File: src/rtl/rc4_key_search.sv
// RC4 key-space search: for each candidate key, schedule S, generate keystream and decrypt the ROM message.
// Each decrypted byte is checked as it is written; the first non-printable byte rejects the candidate key.
//
// state     | meaning
// IDLE      | waiting for start after reset
// INIT      | S[i] = i, one write per cycle
// KSA       | key schedule, 4 phases per i (read S[i], read S[j], write S[j], write S[i])
// PRGA      | keystream, 6 phases per byte (read, read, write, write, read f, write plaintext)
// NEXT      | advance to the next key or give up
// FOUND     | every byte of the message decrypted to a valid character
// NOT_FOUND | key range exhausted or aborted
module rc4_key_search #(
   parameter int unsigned KEY_BYTES = 3,
   parameter int unsigned MSG_LEN   = 32,
   parameter logic [8*KEY_BYTES-1:0] KEY_FIRST = '0,
   parameter logic [8*KEY_BYTES-1:0] KEY_LAST  = 24'h3FFFFF,
   parameter logic [8*KEY_BYTES-1:0] KEY_STEP  = {{(8*KEY_BYTES-1){1'b0}}, 1'b1}
) (
   input  logic                   clock,
   input  logic                   reset,
   input  logic                   start,
   input  logic                   abort,
   output logic                   busy,
   output logic                   found,
   output logic                   not_found,
   output logic [8*KEY_BYTES-1:0] display_key,
   output logic [7:0]             s_address,
   output logic [7:0]             s_data,
   input  logic [7:0]             s_q,
   output logic                   s_wren,
   output logic [7:0]             rom_address,
   input  logic [7:0]             rom_q,
   output logic [7:0]             decrypt_address,
   output logic [7:0]             decrypt_data,
   output logic                   decrypt_wren
);

   localparam int KW = 8*KEY_BYTES;
   localparam int IW = (KEY_BYTES > 1) ? $clog2(KEY_BYTES) : 1;
   localparam logic [7:0] LAST_K = 8'(MSG_LEN-1);

   typedef enum logic [2:0] {
      IDLE, INIT, KSA, PRGA, NEXT, FOUND, NOT_FOUND
   } state_t;

   state_t          state, state_n;
   logic [2:0]      phase, phase_n;
   logic [7:0]      i, i_n, j, j_n, k, k_n;
   logic [7:0]      si, si_n, sj, sj_n;
   logic [KW-1:0]   key, key_n;
   logic [IW-1:0]   kb_idx, kb_n;
   logic [7:0]      key_byte;
   logic [7:0]      p;
   logic            p_ok;
   logic            range_done;

   always_ff @(posedge clock or posedge reset) begin
      if (reset) begin
         state  <= IDLE;
         phase  <= '0;
         i      <= '0;
         j      <= '0;
         k      <= '0;
         si     <= '0;
         sj     <= '0;
         key    <= KEY_FIRST;
         kb_idx <= '0;
      end else begin
         state  <= state_n;
         phase  <= phase_n;
         i      <= i_n;
         j      <= j_n;
         k      <= k_n;
         si     <= si_n;
         sj     <= sj_n;
         key    <= key_n;
         kb_idx <= kb_n;
      end
   end

   // keybyte[0] is the most significant byte of the key
   always_comb begin
      key_byte = key[KW-1 -: 8];
      for (int b = 0; b < KEY_BYTES; b++) begin
         if (kb_idx == IW'(b)) key_byte = key[KW-1-8*b -: 8];
      end
   end

   assign p    = s_q ^ rom_q;
   assign p_ok = (p == 8'd32) || ((p >= 8'd97) && (p <= 8'd122));
   // compared one bit wider so the increment can never wrap back into range
   assign range_done = ({1'b0, key} + {1'b0, KEY_STEP}) > {1'b0, KEY_LAST};

   always_comb begin
      state_n         = state;
      phase_n         = phase;
      i_n             = i;
      j_n             = j;
      k_n             = k;
      si_n            = si;
      sj_n            = sj;
      key_n           = key;
      kb_n            = kb_idx;
      s_address       = 8'd0;
      s_data          = 8'd0;
      s_wren          = 1'b0;
      decrypt_address = 8'd0;
      decrypt_data    = 8'd0;
      decrypt_wren    = 1'b0;

      unique case (state)
         IDLE, FOUND, NOT_FOUND: begin
            if (start) begin
               state_n = INIT;
               key_n   = KEY_FIRST;
               phase_n = '0;
               i_n     = 8'd0;
               j_n     = 8'd0;
               k_n     = 8'd0;
            end
         end

         INIT: begin
            s_address = i;
            s_data    = i;
            s_wren    = 1'b1;
            i_n       = i + 8'd1;
            if (i == 8'hFF) begin
               state_n = KSA;
               j_n     = 8'd0;
               phase_n = '0;
               kb_n    = '0;
            end
         end

         KSA: begin
            unique case (phase)
               3'd0: begin
                  s_address = i;
                  phase_n   = 3'd1;
               end
               3'd1: begin
                  si_n      = s_q;
                  j_n       = j + s_q + key_byte;
                  s_address = j + s_q + key_byte;
                  phase_n   = 3'd2;
               end
               3'd2: begin
                  sj_n      = s_q;
                  s_address = j;
                  s_data    = si;
                  s_wren    = 1'b1;
                  phase_n   = 3'd3;
               end
               3'd3: begin
                  s_address = i;
                  s_data    = sj;
                  s_wren    = 1'b1;
                  i_n       = i + 8'd1;
                  phase_n   = 3'd0;
                  kb_n      = (kb_idx == IW'(KEY_BYTES-1)) ? '0 : kb_idx + 1'b1;
                  if (i == 8'hFF) begin
                     state_n = PRGA;
                     j_n     = 8'd0;
                     k_n     = 8'd0;
                  end
               end
               default: phase_n = 3'd0;
            endcase
         end

         PRGA: begin
            unique case (phase)
               3'd0: begin
                  s_address = i + 8'd1;
                  i_n       = i + 8'd1;
                  phase_n   = 3'd1;
               end
               3'd1: begin
                  si_n      = s_q;
                  j_n       = j + s_q;
                  s_address = j + s_q;
                  phase_n   = 3'd2;
               end
               3'd2: begin
                  sj_n      = s_q;
                  s_address = j;
                  s_data    = si;
                  s_wren    = 1'b1;
                  phase_n   = 3'd3;
               end
               3'd3: begin
                  s_address = i;
                  s_data    = sj;
                  s_wren    = 1'b1;
                  phase_n   = 3'd4;
               end
               3'd4: begin
                  // sum is unchanged by the swap, so the pre-swap values serve
                  s_address = si + sj;
                  phase_n   = 3'd5;
               end
               3'd5: begin
                  decrypt_address = k;
                  decrypt_data    = p;
                  decrypt_wren    = 1'b1;
                  phase_n         = 3'd0;
                  if (!p_ok) state_n = NEXT;
                  else if (k == LAST_K) state_n = FOUND;
                  else k_n = k + 8'd1;
               end
               default: phase_n = 3'd0;
            endcase
         end

         NEXT: begin
            if (abort || range_done) begin
               state_n = NOT_FOUND;
            end else begin
               state_n = INIT;
               key_n   = key + KEY_STEP;
               phase_n = '0;
               i_n     = 8'd0;
               j_n     = 8'd0;
               k_n     = 8'd0;
            end
         end

         default: state_n = IDLE;
      endcase
   end

   assign rom_address = k;
   assign display_key = key;
   assign found       = (state == FOUND);
   assign not_found   = (state == NOT_FOUND);
   assign busy        = (state != IDLE) && (state != FOUND) && (state != NOT_FOUND);

endmodule

File: config.mk
export PLATFORM = ihp-sg13g2
export DESIGN_NAME = rc4_key_search
export DESIGN_NICKNAME = d
export VERILOG_FILES = /design/src/rtl/rc4_key_search.sv
export SDC_FILE = /design/constraint.sdc
export NUM_CORES = 1
export LEC_CHECK = 0
export ABC_AREA = 1
export BUFFER_PORTS_ARGS = -buffer_cell sg13g2_buf_2
export CAP_MARGIN = 20
export CORE_UTILIZATION = 30
export DETAILED_ROUTE_END_ITERATION = 10
export GPL_TIMING_DRIVEN = 0
export PLACE_DENSITY_LB_ADDON = 0.1
export SKIP_CTS_REPAIR_TIMING = 1
export SYNTH_ARGS = -nofsm -noshare
export SYNTH_HDL_FRONTEND = slang
export SYNTH_SLANG_ARGS = --single-unit
File: constraint.sdc
create_clock -name clock -period 4.17 [get_ports clock]
set_input_delay 0.417 -clock clock [delete_from_list [all_inputs] [get_ports clock]]
set_output_delay 0.417 -clock clock [all_outputs]
set_load 0.05 [all_outputs]
==> impl_metrics.csv, run 1 <==
group,metric,value,unit
sta,timing.fmax,0.365,GHz
routing,dr_wl_metal4,519,um
clock_network,numCtsBuffers,17,
hold_path,holdCritPathClass,"reg -> reg",
final_layout,fin_util,0.361,
setup_path,reg2reg_to,"display_key[8]$_DFFE_PP0P_",
power,p_total,3.74,mW
clock_network,cts_buffer_depth,2,
power,p_leak,1310,nW
die,chipHeight,214,um
grt,antenna_found_initial,0,
final_layout,area_delta_synth_final,18.7,%
power,power_density,326,nW/um2
synthesis,synth.avg_cell_area,12.1,um2
setup_path,r2r-start,"display_key[1]$_DFFE_PP0P_",
setup_path,cp.arrival,2.32,ns
synthesis,syn_area,9660,um2
hold_path,worst_hold_startpoint,"rom_address[1]$_DFFE_PP0P_",
final_layout,stdcell_area,11500,um2
setup_path,start_kind,"register",
setup_path,endpoint_kind,"primary output",
clock_network,cts_tree,"done",
die,fp.dieW,214,um
setup_path,critPathKind,"reg -> out",
routing,dr.pass1.iters,4,
setup_path,startpoint,"kb_idx[1]$_DFFE_PP0P_",
sta,fin_crit_sh,0.657,
sta,grt_setup_unrepaired,"no",
sta,period_minus_slack,2.74,ns
placed_design,dp_hpwl,22500,um
clock_network,insertion_delay,0.30,ns
synthesis,ys_seq_area_frac,0.365,
routing,postRouteAntennaNets,0,
sta,hold_viol_final,0,
routing,viasPerCell,5.99,
clock_network,cts_sinks,72,
sta,slew_headroom,0.773,
sta,tns,0,ns
routing,remaining_drc_errors,0,
synthesis,synth.distinct_cells,31,
setup_path,critical_path.slowest_cell,"dfrbpq_1",
routing,wl_per_cell,29.7,um
run,cap_violations,0,
setup_path,required,3.75,ns
routing,wl_metal2,15100,um
die,taps,0,
setup_path,crit_path_max_incr_delay,0.22,ns
final_layout,drive_gt1_frac,0.169,
die,initial_utilization,0.304,
setup_path,r2r_cells,16,
routing,wl,28000,um
sta,final_max_slew_viol_count,0,
clock_network,h-tree-depth,4,
sta,drv_fanout,1,
setup_path,worstPathCellList,"inv_1 -> nand2_1 -> inv_1 -> a21oi_1 -> nand2_1 -> xnor2_1 -> nand2_1 -> nand2_2 -> nand2_2 -> nand2_2 -> nand2_2 -> nand2_2 -> nand2_2 -> nand2_2 -> nand2_2 -> nand3_1 -> nand3_1 -> nand2_1 -> nand2_1 -> nand2_1 -> buf_2",
hold_path,hold_depth,2,
power,ir_drop,15400,uV
die,coreArea,31800,um2
outcome,violations,"max-fanout violations",
grt,grt_max_degree,17,
setup_path,crit_buf_inv,3,
hold_path,min_to,"rom_address[1]$_DFFE_PP0P_",
grt,grt_usage,0.0829,
placed_design,gp_congestion,0.504,
grt,grt_pass1_wl,41800,um
placed_design,port_buffers,88,
routing,wl_metal3,12400,um
sta,clock_skew,0.00975,ns
sta,tightest_slew,0.570,ns
routing,initialDrtViolationCount,240,
setup_path,path_max_fanout,6,
sta,holdWs,0.301,ns
outcome,status,"finished, violations left",
final_layout,n_fill_cell,2196,
die,io_pins,89,
clock_network,cts_root_buffer,"buf_8",
placed_design,placed_area,10700,um2
setup_path,crit_path_frequent_cell,"nand2_2",
synthesis,netlist_instances,800,
sta,setup_violations,0,
grt,grt_pass1_vias,5801,
clock_network,clkTransAtPathRegs,0.03,ns
setup_path,cp_top_family,"simple AND/OR/NAND/NOR gates",
setup_path,r2r_slack,1.74,ns
synthesis,dominantRegCellSynth,"dfrbpq_1",
final_layout,antenna_cells,0,
die,die_area,46000,um2
die,rows,47,
final_layout,fin_nets,957,
synthesis,syn_nets,820,
routing,via_count,5644,
synthesis,synth.yosys.warnings,1,
synthesis,ys_ff_latch,72,
grt,gr-total-overflow,0,
-- worst reg2reg max path, stage delays in order (launching register included) --
cell and delay (ns):
dfrbpq_1 0.25, nand4_1 0.13, nor4_1 0.24, nand4_1 0.24
nand2_1 0.07, nand2_1 0.14, nand2_1 0.10, nor2_2 0.09
inv_2 0.05, buf_2 0.08, buf_1 0.17, nor2_1 0.06
buf_2 0.10, buf_1 0.16, buf_2 0.13, buf_1 0.16
nor3_1 0.12
-- where the power goes --
group          total, mW  internal, mW  switching, mW
registers           1.31          1.19          0.114
logic               1.58         0.478           1.11
clock network      0.847         0.580          0.266
total               3.74          2.25           1.49
-- synth_stat cells (12+ instances only) --
| library cell | count | area, um2 |
|---|---|---|
| a21oi_1 | 41 | 372 |
| nand2_1 | 147 | 1070 |
| nor2_1 | 110 | 798 |
| nand2_2 | 20 | 218 |
| xor2_1 | 16 | 232 |
| inv_1 | 116 | 631 |
| xnor2_1 | 20 | 290 |
| nor3_1 | 34 | 308 |
| a221oi_1 | 12 | 174 |
| o21ai_1 | 64 | 581 |
| nand3_1 | 44 | 399 |
| dfrbpq_1 | 72 | 3530 |
| a22oi_1 | 13 | 141 |
-- registers in the layout, indices dropped and copies added, names as in the netlist --
| signal | flops |
|---|---|
| display_key | 24 |
| rom_address | 8 |
| j | 8 |
| phase | 3 |
| kb_idx | 2 |
| i | 8 |
| state | 3 |
| si | 8 |
| sj | 8 |
-- worst max-delay path by stage --
stage,cells after the start,end,slack [ns]
5_1_grt,21,s_address[7],1.18
4_1_cts,18,s_address[6],1.38
2_1_floorplan,15,s_address[6],1.97
3_5_place_dp,17,s_address[6],1.54
6_report,21,s_address[7],1.43
3_3_place_gp,2,sj[1]$_DFFE_PP0P_,1.50
-- placed cells by master, fill, tap and decap left out, types with 2 or more instances in the layout --
master and count:
nand2b_1 9, nor2b_1 10, inv_2 8, xnor2_1 20
nor2_1 110, a22oi_1 13, buf_2 95, nand2_2 20
inv_1 124, a221oi_1 12, buf_1 41, nor3_1 34
nand4_1 11, nor2b_2 2, nand2_1 147, nand3_1 44
nor2_2 11, dfrbpq_1 72, buf_16 16, and3_1 4
xor2_1 16, nor3_2 3, buf_8 2, o21ai_1 64
a21o_1 4, and2_1 5, a21oi_1 41
-- logic make-up (layout without fill, tap and decap cells) --
kind of cell | count (synthesis) | in the layout | synth area share
flip-flops | 72 | 72 | 0.365
AO/OA/AOI/OAI | 135 | 135 | 0.138
XOR/XNOR | 36 | 36 | 0.0541
AND/OR/NAND/NOR | 413 | 413 | 0.353
buffers and inverters | 144 | 287 | 0.0898
-- cell type report --
cell class | instances | area [um2] | area share
multi-input combinational | 584 | 5270 | 0.459
clock inverter | 8 | 43.5 | 0.00380
sequential | 72 | 3530 | 0.307
buffer | 19 | 167 | 0.0146
inverter | 125 | 700 | 0.0611
clock buffer | 17 | 749 | 0.0653
timing repair buffer | 118 | 1020 | 0.0886
-- metal layers --
| metal | track usage | share of wire | vias to the layer above |
|---|---|---|---|
| Metal4 | 0 | 0.019 | 2 |
| Metal2 | 0.202 | 0.54 | 2626 |
| Metal1 | - | - | 2923 |
| Metal5 | 0 | 0.0015 | - |
| Metal3 | 0.136 | 0.44 | 93 |
-- metrics by stage --
step / instances / setup WS [ns]
finish: 943 / 1.43
global route: 943 / 1.18
CTS: 943 / 1.38
detailed placement: 918 / 1.54
global placement: 888 / 1.50
floorplan: 800 / 1.97
Note: power is estimated with default switching activity, not from simulation.
==> inputs of run 2 (changes only) <==
==> constraint.sdc (replaced) <==
create_clock -name clock -period 2.6 [get_ports clock]
set_input_delay 0.26 -clock clock [delete_from_list [all_inputs] [get_ports clock]]
set_output_delay 0.26 -clock clock [all_outputs]
set_load 0.05 [all_outputs]
==> run 2 against run 1 <==
  * The flow still finishes with violations (max-fanout violations)
  * Worst setup slack got worse by 1.3 ns
  * Utilization rose by 0.37 points
  * Wire length rose by 0.17%
  * Total power rose by 62%
  * Flip-flop and latch count did not move
  * Clock skew barely moved
  * Global-route usage did not move
  * Combinational power rose by 64%
  * Cell area rose by 1.0%
  * Largest cell class unchanged
  * Largest power group unchanged
==> impl_metrics.csv, run 2 (synthesis gave the netlist of run 1 again) <==
group,metric,value,unit
setup_path,cp_top_family,"simple AND/OR/NAND/NOR gates",
routing,initialDrtViolationCount,261,
setup_path,crit_path_frequent_cell,"nand2_2",
clock_network,cts_buffer_depth,2,
sta,tns,0,ns
setup_path,cp.depth,19,
placed_design,port_buffers,88,
setup_path,r2r-start,"display_key[1]$_DFFE_PP0P_",
placed_design,dp_hpwl,22500,um
clock_network,h-tree-depth,4,
run,cap_violations,0,
sta,drv_fanout,1,
setup_path,critPathKind,"reg -> out",
routing,postRouteAntennaNets,0,
die,coreArea,31800,um2
setup_path,reg2reg_to,"display_key[8]$_DFFE_PP0P_",
routing,viasPerCell,6.01,
routing,remaining_drc_errors,0,
grt,antenna_found_initial,0,
grt,gr-total-overflow,0,
final_layout,fin_util,0.364,
setup_path,path_max_fanout,7,
sta,fin_crit_sh,0.933,
die,die_area,46000,um2
setup_path,cp.arrival,2.17,ns
final_layout,most-common-layout-cells,"nand2_1 (142), inv_1 (122), nor2_1 (108), buf_2 (96), dfrbpq_1 (70)",
die,taps,0,
final_layout,largest_reg_flops,24,
hold_path,worst_hold_startpoint,"s_q[1]",
sta,holdWs,0.165,ns
sta,tightest_slew,0.377,ns
power,ir_drop,25200,uV
final_layout,drive_gt1_frac,0.186,
sta,timing.fmax,0.412,GHz
sta,final_max_slew_viol_count,0,
placed_design,pre_cts_slack,0.0512,ns
setup_path,critical_path.slowest_cell,"o21ai_1",
setup_path,endpoint_kind,"primary output",
hold_path,min_to,"sj[1]$_DFFE_PP0P_",
sta,clock_skew,0.00991,ns
final_layout,fin_nets,962,
die,rows,47,
grt,grt_pass1_wl,41800,um
setup_path,r2r_slack,0.30,ns
grt,grt_usage,0.0829,
final_layout,area_delta_synth_final,19.9,%
outcome,violations,"max-fanout violations",
sta,hold_viol_final,0,
sta,setup_violations,0,
die,chipHeight,214,um
clock_network,cts_tree,"done",
sta,slew_headroom,0.850,
power,power_density,522,nW/um2
power,p_leak,1300,nW
clock_network,insertion_delay,0.30,ns
clock_network,numCtsBuffers,17,
setup_path,start_kind,"register",
final_layout,final_common_cell,"nand2_1",
final_layout,antenna_cells,0,
die,io_pins,89,
sta,setup_ws,0.175,ns
hold_path,holdCritPathClass,"in -> reg",
routing,wl,28100,um
setup_path,required,2.34,ns
clock_network,cts_root_buffer,"buf_8",
clock_network,cts_sinks,72,
placed_design,gp_congestion,0.504,
setup_path,crit_path_max_incr_delay,0.23,ns
die,fp.dieW,214,um
routing,wl_per_cell,29.6,um
outcome,status,"finished, violations left",
setup_path,r2r_cells,16,
routing,dr.pass1.iters,4,
die,initial_utilization,0.304,
hold_path,hold_depth,3,
setup_path,worstPathCellList,"inv_1 -> nand2_2 -> nor2_1 -> nor2_2 -> nand2_1 -> nor2_1 -> o21ai_1 -> nand2_1 -> nand2_2 -> nand2_2 -> nand2_2 -> nand2_2 -> nand2_2 -> nand2_2 -> nand2_2 -> a21oi_1 -> a21oi_1 -> o21ai_1 -> buf_4",
grt,grt_max_degree,17,
routing,via_count,5700,
sta,period_minus_slack,2.43,ns
setup_path,crit_buf_inv,2,
clock_network,clkTransAtPathRegs,0.03,ns
grt,grt_pass1_vias,5801,
[run 2: cell types whose count changed in the layout (fill, tap and decap cells not counted), moves of 2 or more]
cell      before  now
dfrbpq_2       0    2
nor2_2        11   13
nand2_1      147  142
dfrbpq_1      72   70
buf_4          0    2
nor2_1       110  108
inv_1        124  122
inv_2          8   10
nand2_2       20   25
[run 2: through the flow]
| stage | area, um2 | std cells | power [mW] |
|---|---|---|---|
| after floorplan | 9660 | 800 | 3.82 |
| after global placement | 10500 | 888 | 4.57 |
| after detailed placement | 10700 | 918 | 4.65 |
| after CTS | 11500 | 943 | 6.03 |
| after global routing | 11600 | 948 | 6.44 |
| final | 11600 | 948 | 6.05 |
[run 2: cell type report]
class / count / area (um2)
Clock buffer: 17 / 749
Fill cell: 2186 / 20200
Multi-Input combinational cell: 584 / 5310
Sequential cell: 72 / 3530
Timing Repair Buffer: 123 / 1090
Buffer: 19 / 167
Inverter: 125 / 704
Clock inverter: 8 / 43.5
[run 2: worst register-to-register path, stage by stage (launching register included)]
cell and delay (ns):
dfrbpq_1 0.24, nand4_1 0.16, nor4_2 0.17, nand4_1 0.22, nand2_1 0.07, nand2_1 0.14, nand2_1 0.10, nor2_2 0.09
inv_2 0.05, buf_2 0.08, buf_2 0.12, nor2_1 0.05, buf_2 0.10, buf_1 0.16, buf_2 0.13, buf_1 0.16
nor3_1 0.12
[run 2: report_power, final]
group | internal, mW | switching [mW]
clock | 0.930 | 0.427
sequential | 1.92 | 0.184
combinational | 0.800 | 1.79
total | 3.65 | 2.40
[run 2: how the worst max path moves through the flow]
stage	from	end	slack, ns
floorplan	display_key[0]$_DFFE_PP0P_	s_address[7]	0.70
global placement	reset	sj[1]$_DFFE_PP0P_	0.08
detailed placement	display_key[1]$_DFFE_PP0P_	display_key[8]$_DFFE_PP0P_	0.05
CTS	kb_idx[1]$_DFFE_PP0P_	s_address[6]	-0.04
global route	kb_idx[0]$_DFFE_PP0P_	s_address[6]	-0.01
finish	kb_idx[0]$_DFFE_PP0P_	s_address[6]	0.17
[run 2: metal layers]
metal	global-route usage	wire, um	share of wire	vias to the layer above
Metal2	0.202	15100	0.54	2670
Metal3	0.136	12500	0.44	90
Metal5	0	7	0.00025	-
Metal1	-	-	-	2938
Metal4	0	511	0.018	2
==> inputs of run 3 (changes only) <==
--- a/config.mk
+++ b/config.mk
@@ -12,6 +12,7 @@
 export DETAILED_ROUTE_END_ITERATION = 10
 export GPL_TIMING_DRIVEN = 0
 export PLACE_DENSITY_LB_ADDON = 0.1
+export SETUP_SLACK_MARGIN = 0.4
 export SKIP_CTS_REPAIR_TIMING = 1
 export SYNTH_ARGS = -nofsm -noshare
 export SYNTH_HDL_FRONTEND = slang
==> run 3 against run 2 <==
  * The run still ends with max-fanout violations unresolved
  * Wire length grew 1.5%
  * Critical path type unchanged
  * Critical endpoint unchanged
  * Non-clock buffer count up 37
  * Critical path depth fell by 1
  * Fmax up 3.9%
  * Total power rose by 4.0%
  * Clock power is essentially flat
  * Flip-flop and latch count unchanged
  * Utilization grew 1.7 points
  * Highest routed layer is now Metal4
  * Largest power group unchanged
  * Global-route usage is the same
  * Cell area rose by 4.7%
==> impl_metrics.csv, run 3 (synthesis gave the netlist of run 1 again) <==
group,metric,value,unit
setup_path,cp.arrival,2.07,ns
setup_path,endpoint_kind,"primary output",
sta,tightest_slew,0.385,ns
power,ir_drop,14100,uV
routing,postRouteAntennaNets,0,
sta,holdWs,0.173,ns
power,power.switching,2.48,mW
clock_network,numCtsBuffers,17,
die,fp.dieW,214,um
clock_network,cts_sinks,72,
sta,tns,0,ns
final_layout,fin_nets,999,
power,pwr-share-clk,0.216,
final_layout,area_delta_synth_final,25.6,%
placed_design,dp_hpwl,22500,um
routing,via_count,5759,
routing,wl,28500,um
sta,drv_fanout,1,
routing,viasPerCell,5.85,
power,power_density,518,nW/um2
power,p_total,6.29,mW
die,rows,47,
die,coreArea,31800,um2
die,io_pins,89,
grt,gr-total-overflow,0,
final_layout,fin_util,0.382,
outcome,violations,"max-fanout violations",
outcome,status,"finished, violations left",
clock_network,clkTransAtPathRegs,0.03,ns
sta,hold_viol_final,0,
clock_network,cts_buffer_depth,2,
setup_path,required,2.34,ns
power,p_sw_frac,0.394,
sta,final_max_slew_viol_count,0,
run,cap_violations,0,
sta,slew_headroom,0.846,
routing,initialDrtViolationCount,235,
die,taps,0,
sta,timing.fmax,0.428,GHz
sta,fin_crit_sh,0.898,
clock_network,cts_tree,"done",
final_layout,drive_gt1_frac,0.241,
grt,grt_usage,0.0829,
power,p_seq_frac,0.334,
die,initial_utilization,0.304,
setup_path,start_kind,"register",
grt,grt_max_degree,17,
final_layout,largest_reg_flops,24,
placed_design,gp_congestion,0.504,
routing,remaining_drc_errors,0,
grt,antenna_found_initial,0,
die,chipHeight,214,um
final_layout,final_common_cell,"nand2_1",
routing,dr.pass1.iters,4,
placed_design,port_buffers,88,
sta,period_minus_slack,2.33,ns
die,die_area,46000,um2
grt,grt_pass1_vias,5801,
grt,grt_pass1_wl,41800,um
clock_network,insertion_delay,0.30,ns
sta,grt_setup_unrepaired,"yes",
power,p_leak,1280,nW
final_layout,stdcell_area,12100,um2
setup_path,critPathKind,"reg -> out",
clock_network,cts_root_buffer,"buf_8",
clock_network,h-tree-depth,4,
sta,setup_violations,0,
placed_design,placed_area,10700,um2
setup_path,path_max_fanout,8,
power,combPwrFrac,0.450,
hold_path,holdCritPathClass,"in -> reg",
power,p_int,3.81,mW
final_layout,antenna_cells,0,
routing,wl_per_cell,28.9,um
sta,clock_skew,0.00953,ns
final_layout,most-common-layout-cells,"nand2_1 (130), inv_1 (115), nor2_1 (100), buf_2 (96), buf_1 (66)",
==> run 3: worst paths after layout <==
check | slack [ns] | depth (start not counted) | endpoint | start
min reg2reg | 0.30 | 2 | rom_address[1]$_DFFE_PP0P_ | rom_address[1]$_DFFE_PP0P_
max | 0.27 | 18 | s_address[6] | kb_idx[1]$_DFFE_PP0P_
max reg2reg | 0.60 | 15 | j[7]$_DFFE_PP0P_ | state[1]$_DFFE_PP0P_
max in group asynchronous | 1.65 | 5 | display_key[0]$_DFFE_PP0P_ | reset
min in group asynchronous | 0.45 | 3 | j[3]$_DFFE_PP0P_ | reset
min | 0.17 | 3 | sj[1]$_DFFE_PP0P_ | s_q[1]
==> run 3: area by class of cell <==
class	count	area, um2
buffer	19	172
clock buffer	17	749
clock inverter	8	43.5
fill	2145	19700
inverter	125	724
multi-input combinational	584	5430
sequential	72	3550
timing repair buffer	160	1470
==> run 3: stage by stage <==
step           worst slack (ns)  cells
2_1_floorplan             0.699    800
4_1_cts                 -0.0356    943
3_5_place_dp             0.0512    918
3_3_place_gp             0.0824    888
6_report                  0.266    985
5_1_grt                  0.0772    985
==> run 3: power groups by stage <==
stage / sequential (mW) / clock (mW) / combinational, mW
6_report: 2.10 / 1.36 / 2.83
2_1_floorplan: 2.11 / 0 / 1.71
5_1_grt: 2.13 / 1.43 / 3.13
3_5_place_dp: 2.11 / 0 / 2.54
4_1_cts: 2.10 / 1.38 / 2.55
3_3_place_gp: 2.12 / 0 / 2.45
==> run 3: worst max-delay path, cell delays in order (launching register included) <==
cell and delay [ns]:
dfrbpq_2 0.20, xnor2_1 0.13, buf_8 0.12, nand2_2 0.04, nand2_2 0.05, nand2_2 0.06, o21ai_1 0.13, nand2_1 0.09
nand2_2 0.05, nand2_2 0.05, nand2_2 0.04, nand2_2 0.05, nand2_2 0.05, nand2_2 0.06, buf_1 0.08, nand4_1 0.06
a21oi_2 0.08, o21ai_1 0.21, buf_4 0.20
==> run 3: metal layers <==
| metal | routed length [um] | global-route usage | share of wire |
|---|---|---|---|
| Metal2 | 15200 | 0.202 | 0.53 |
| Metal3 | 12600 | 0.136 | 0.44 |
| Metal4 | 671 | 0 | 0.024 |
| Metal5 | 0 | 0 | 0 |
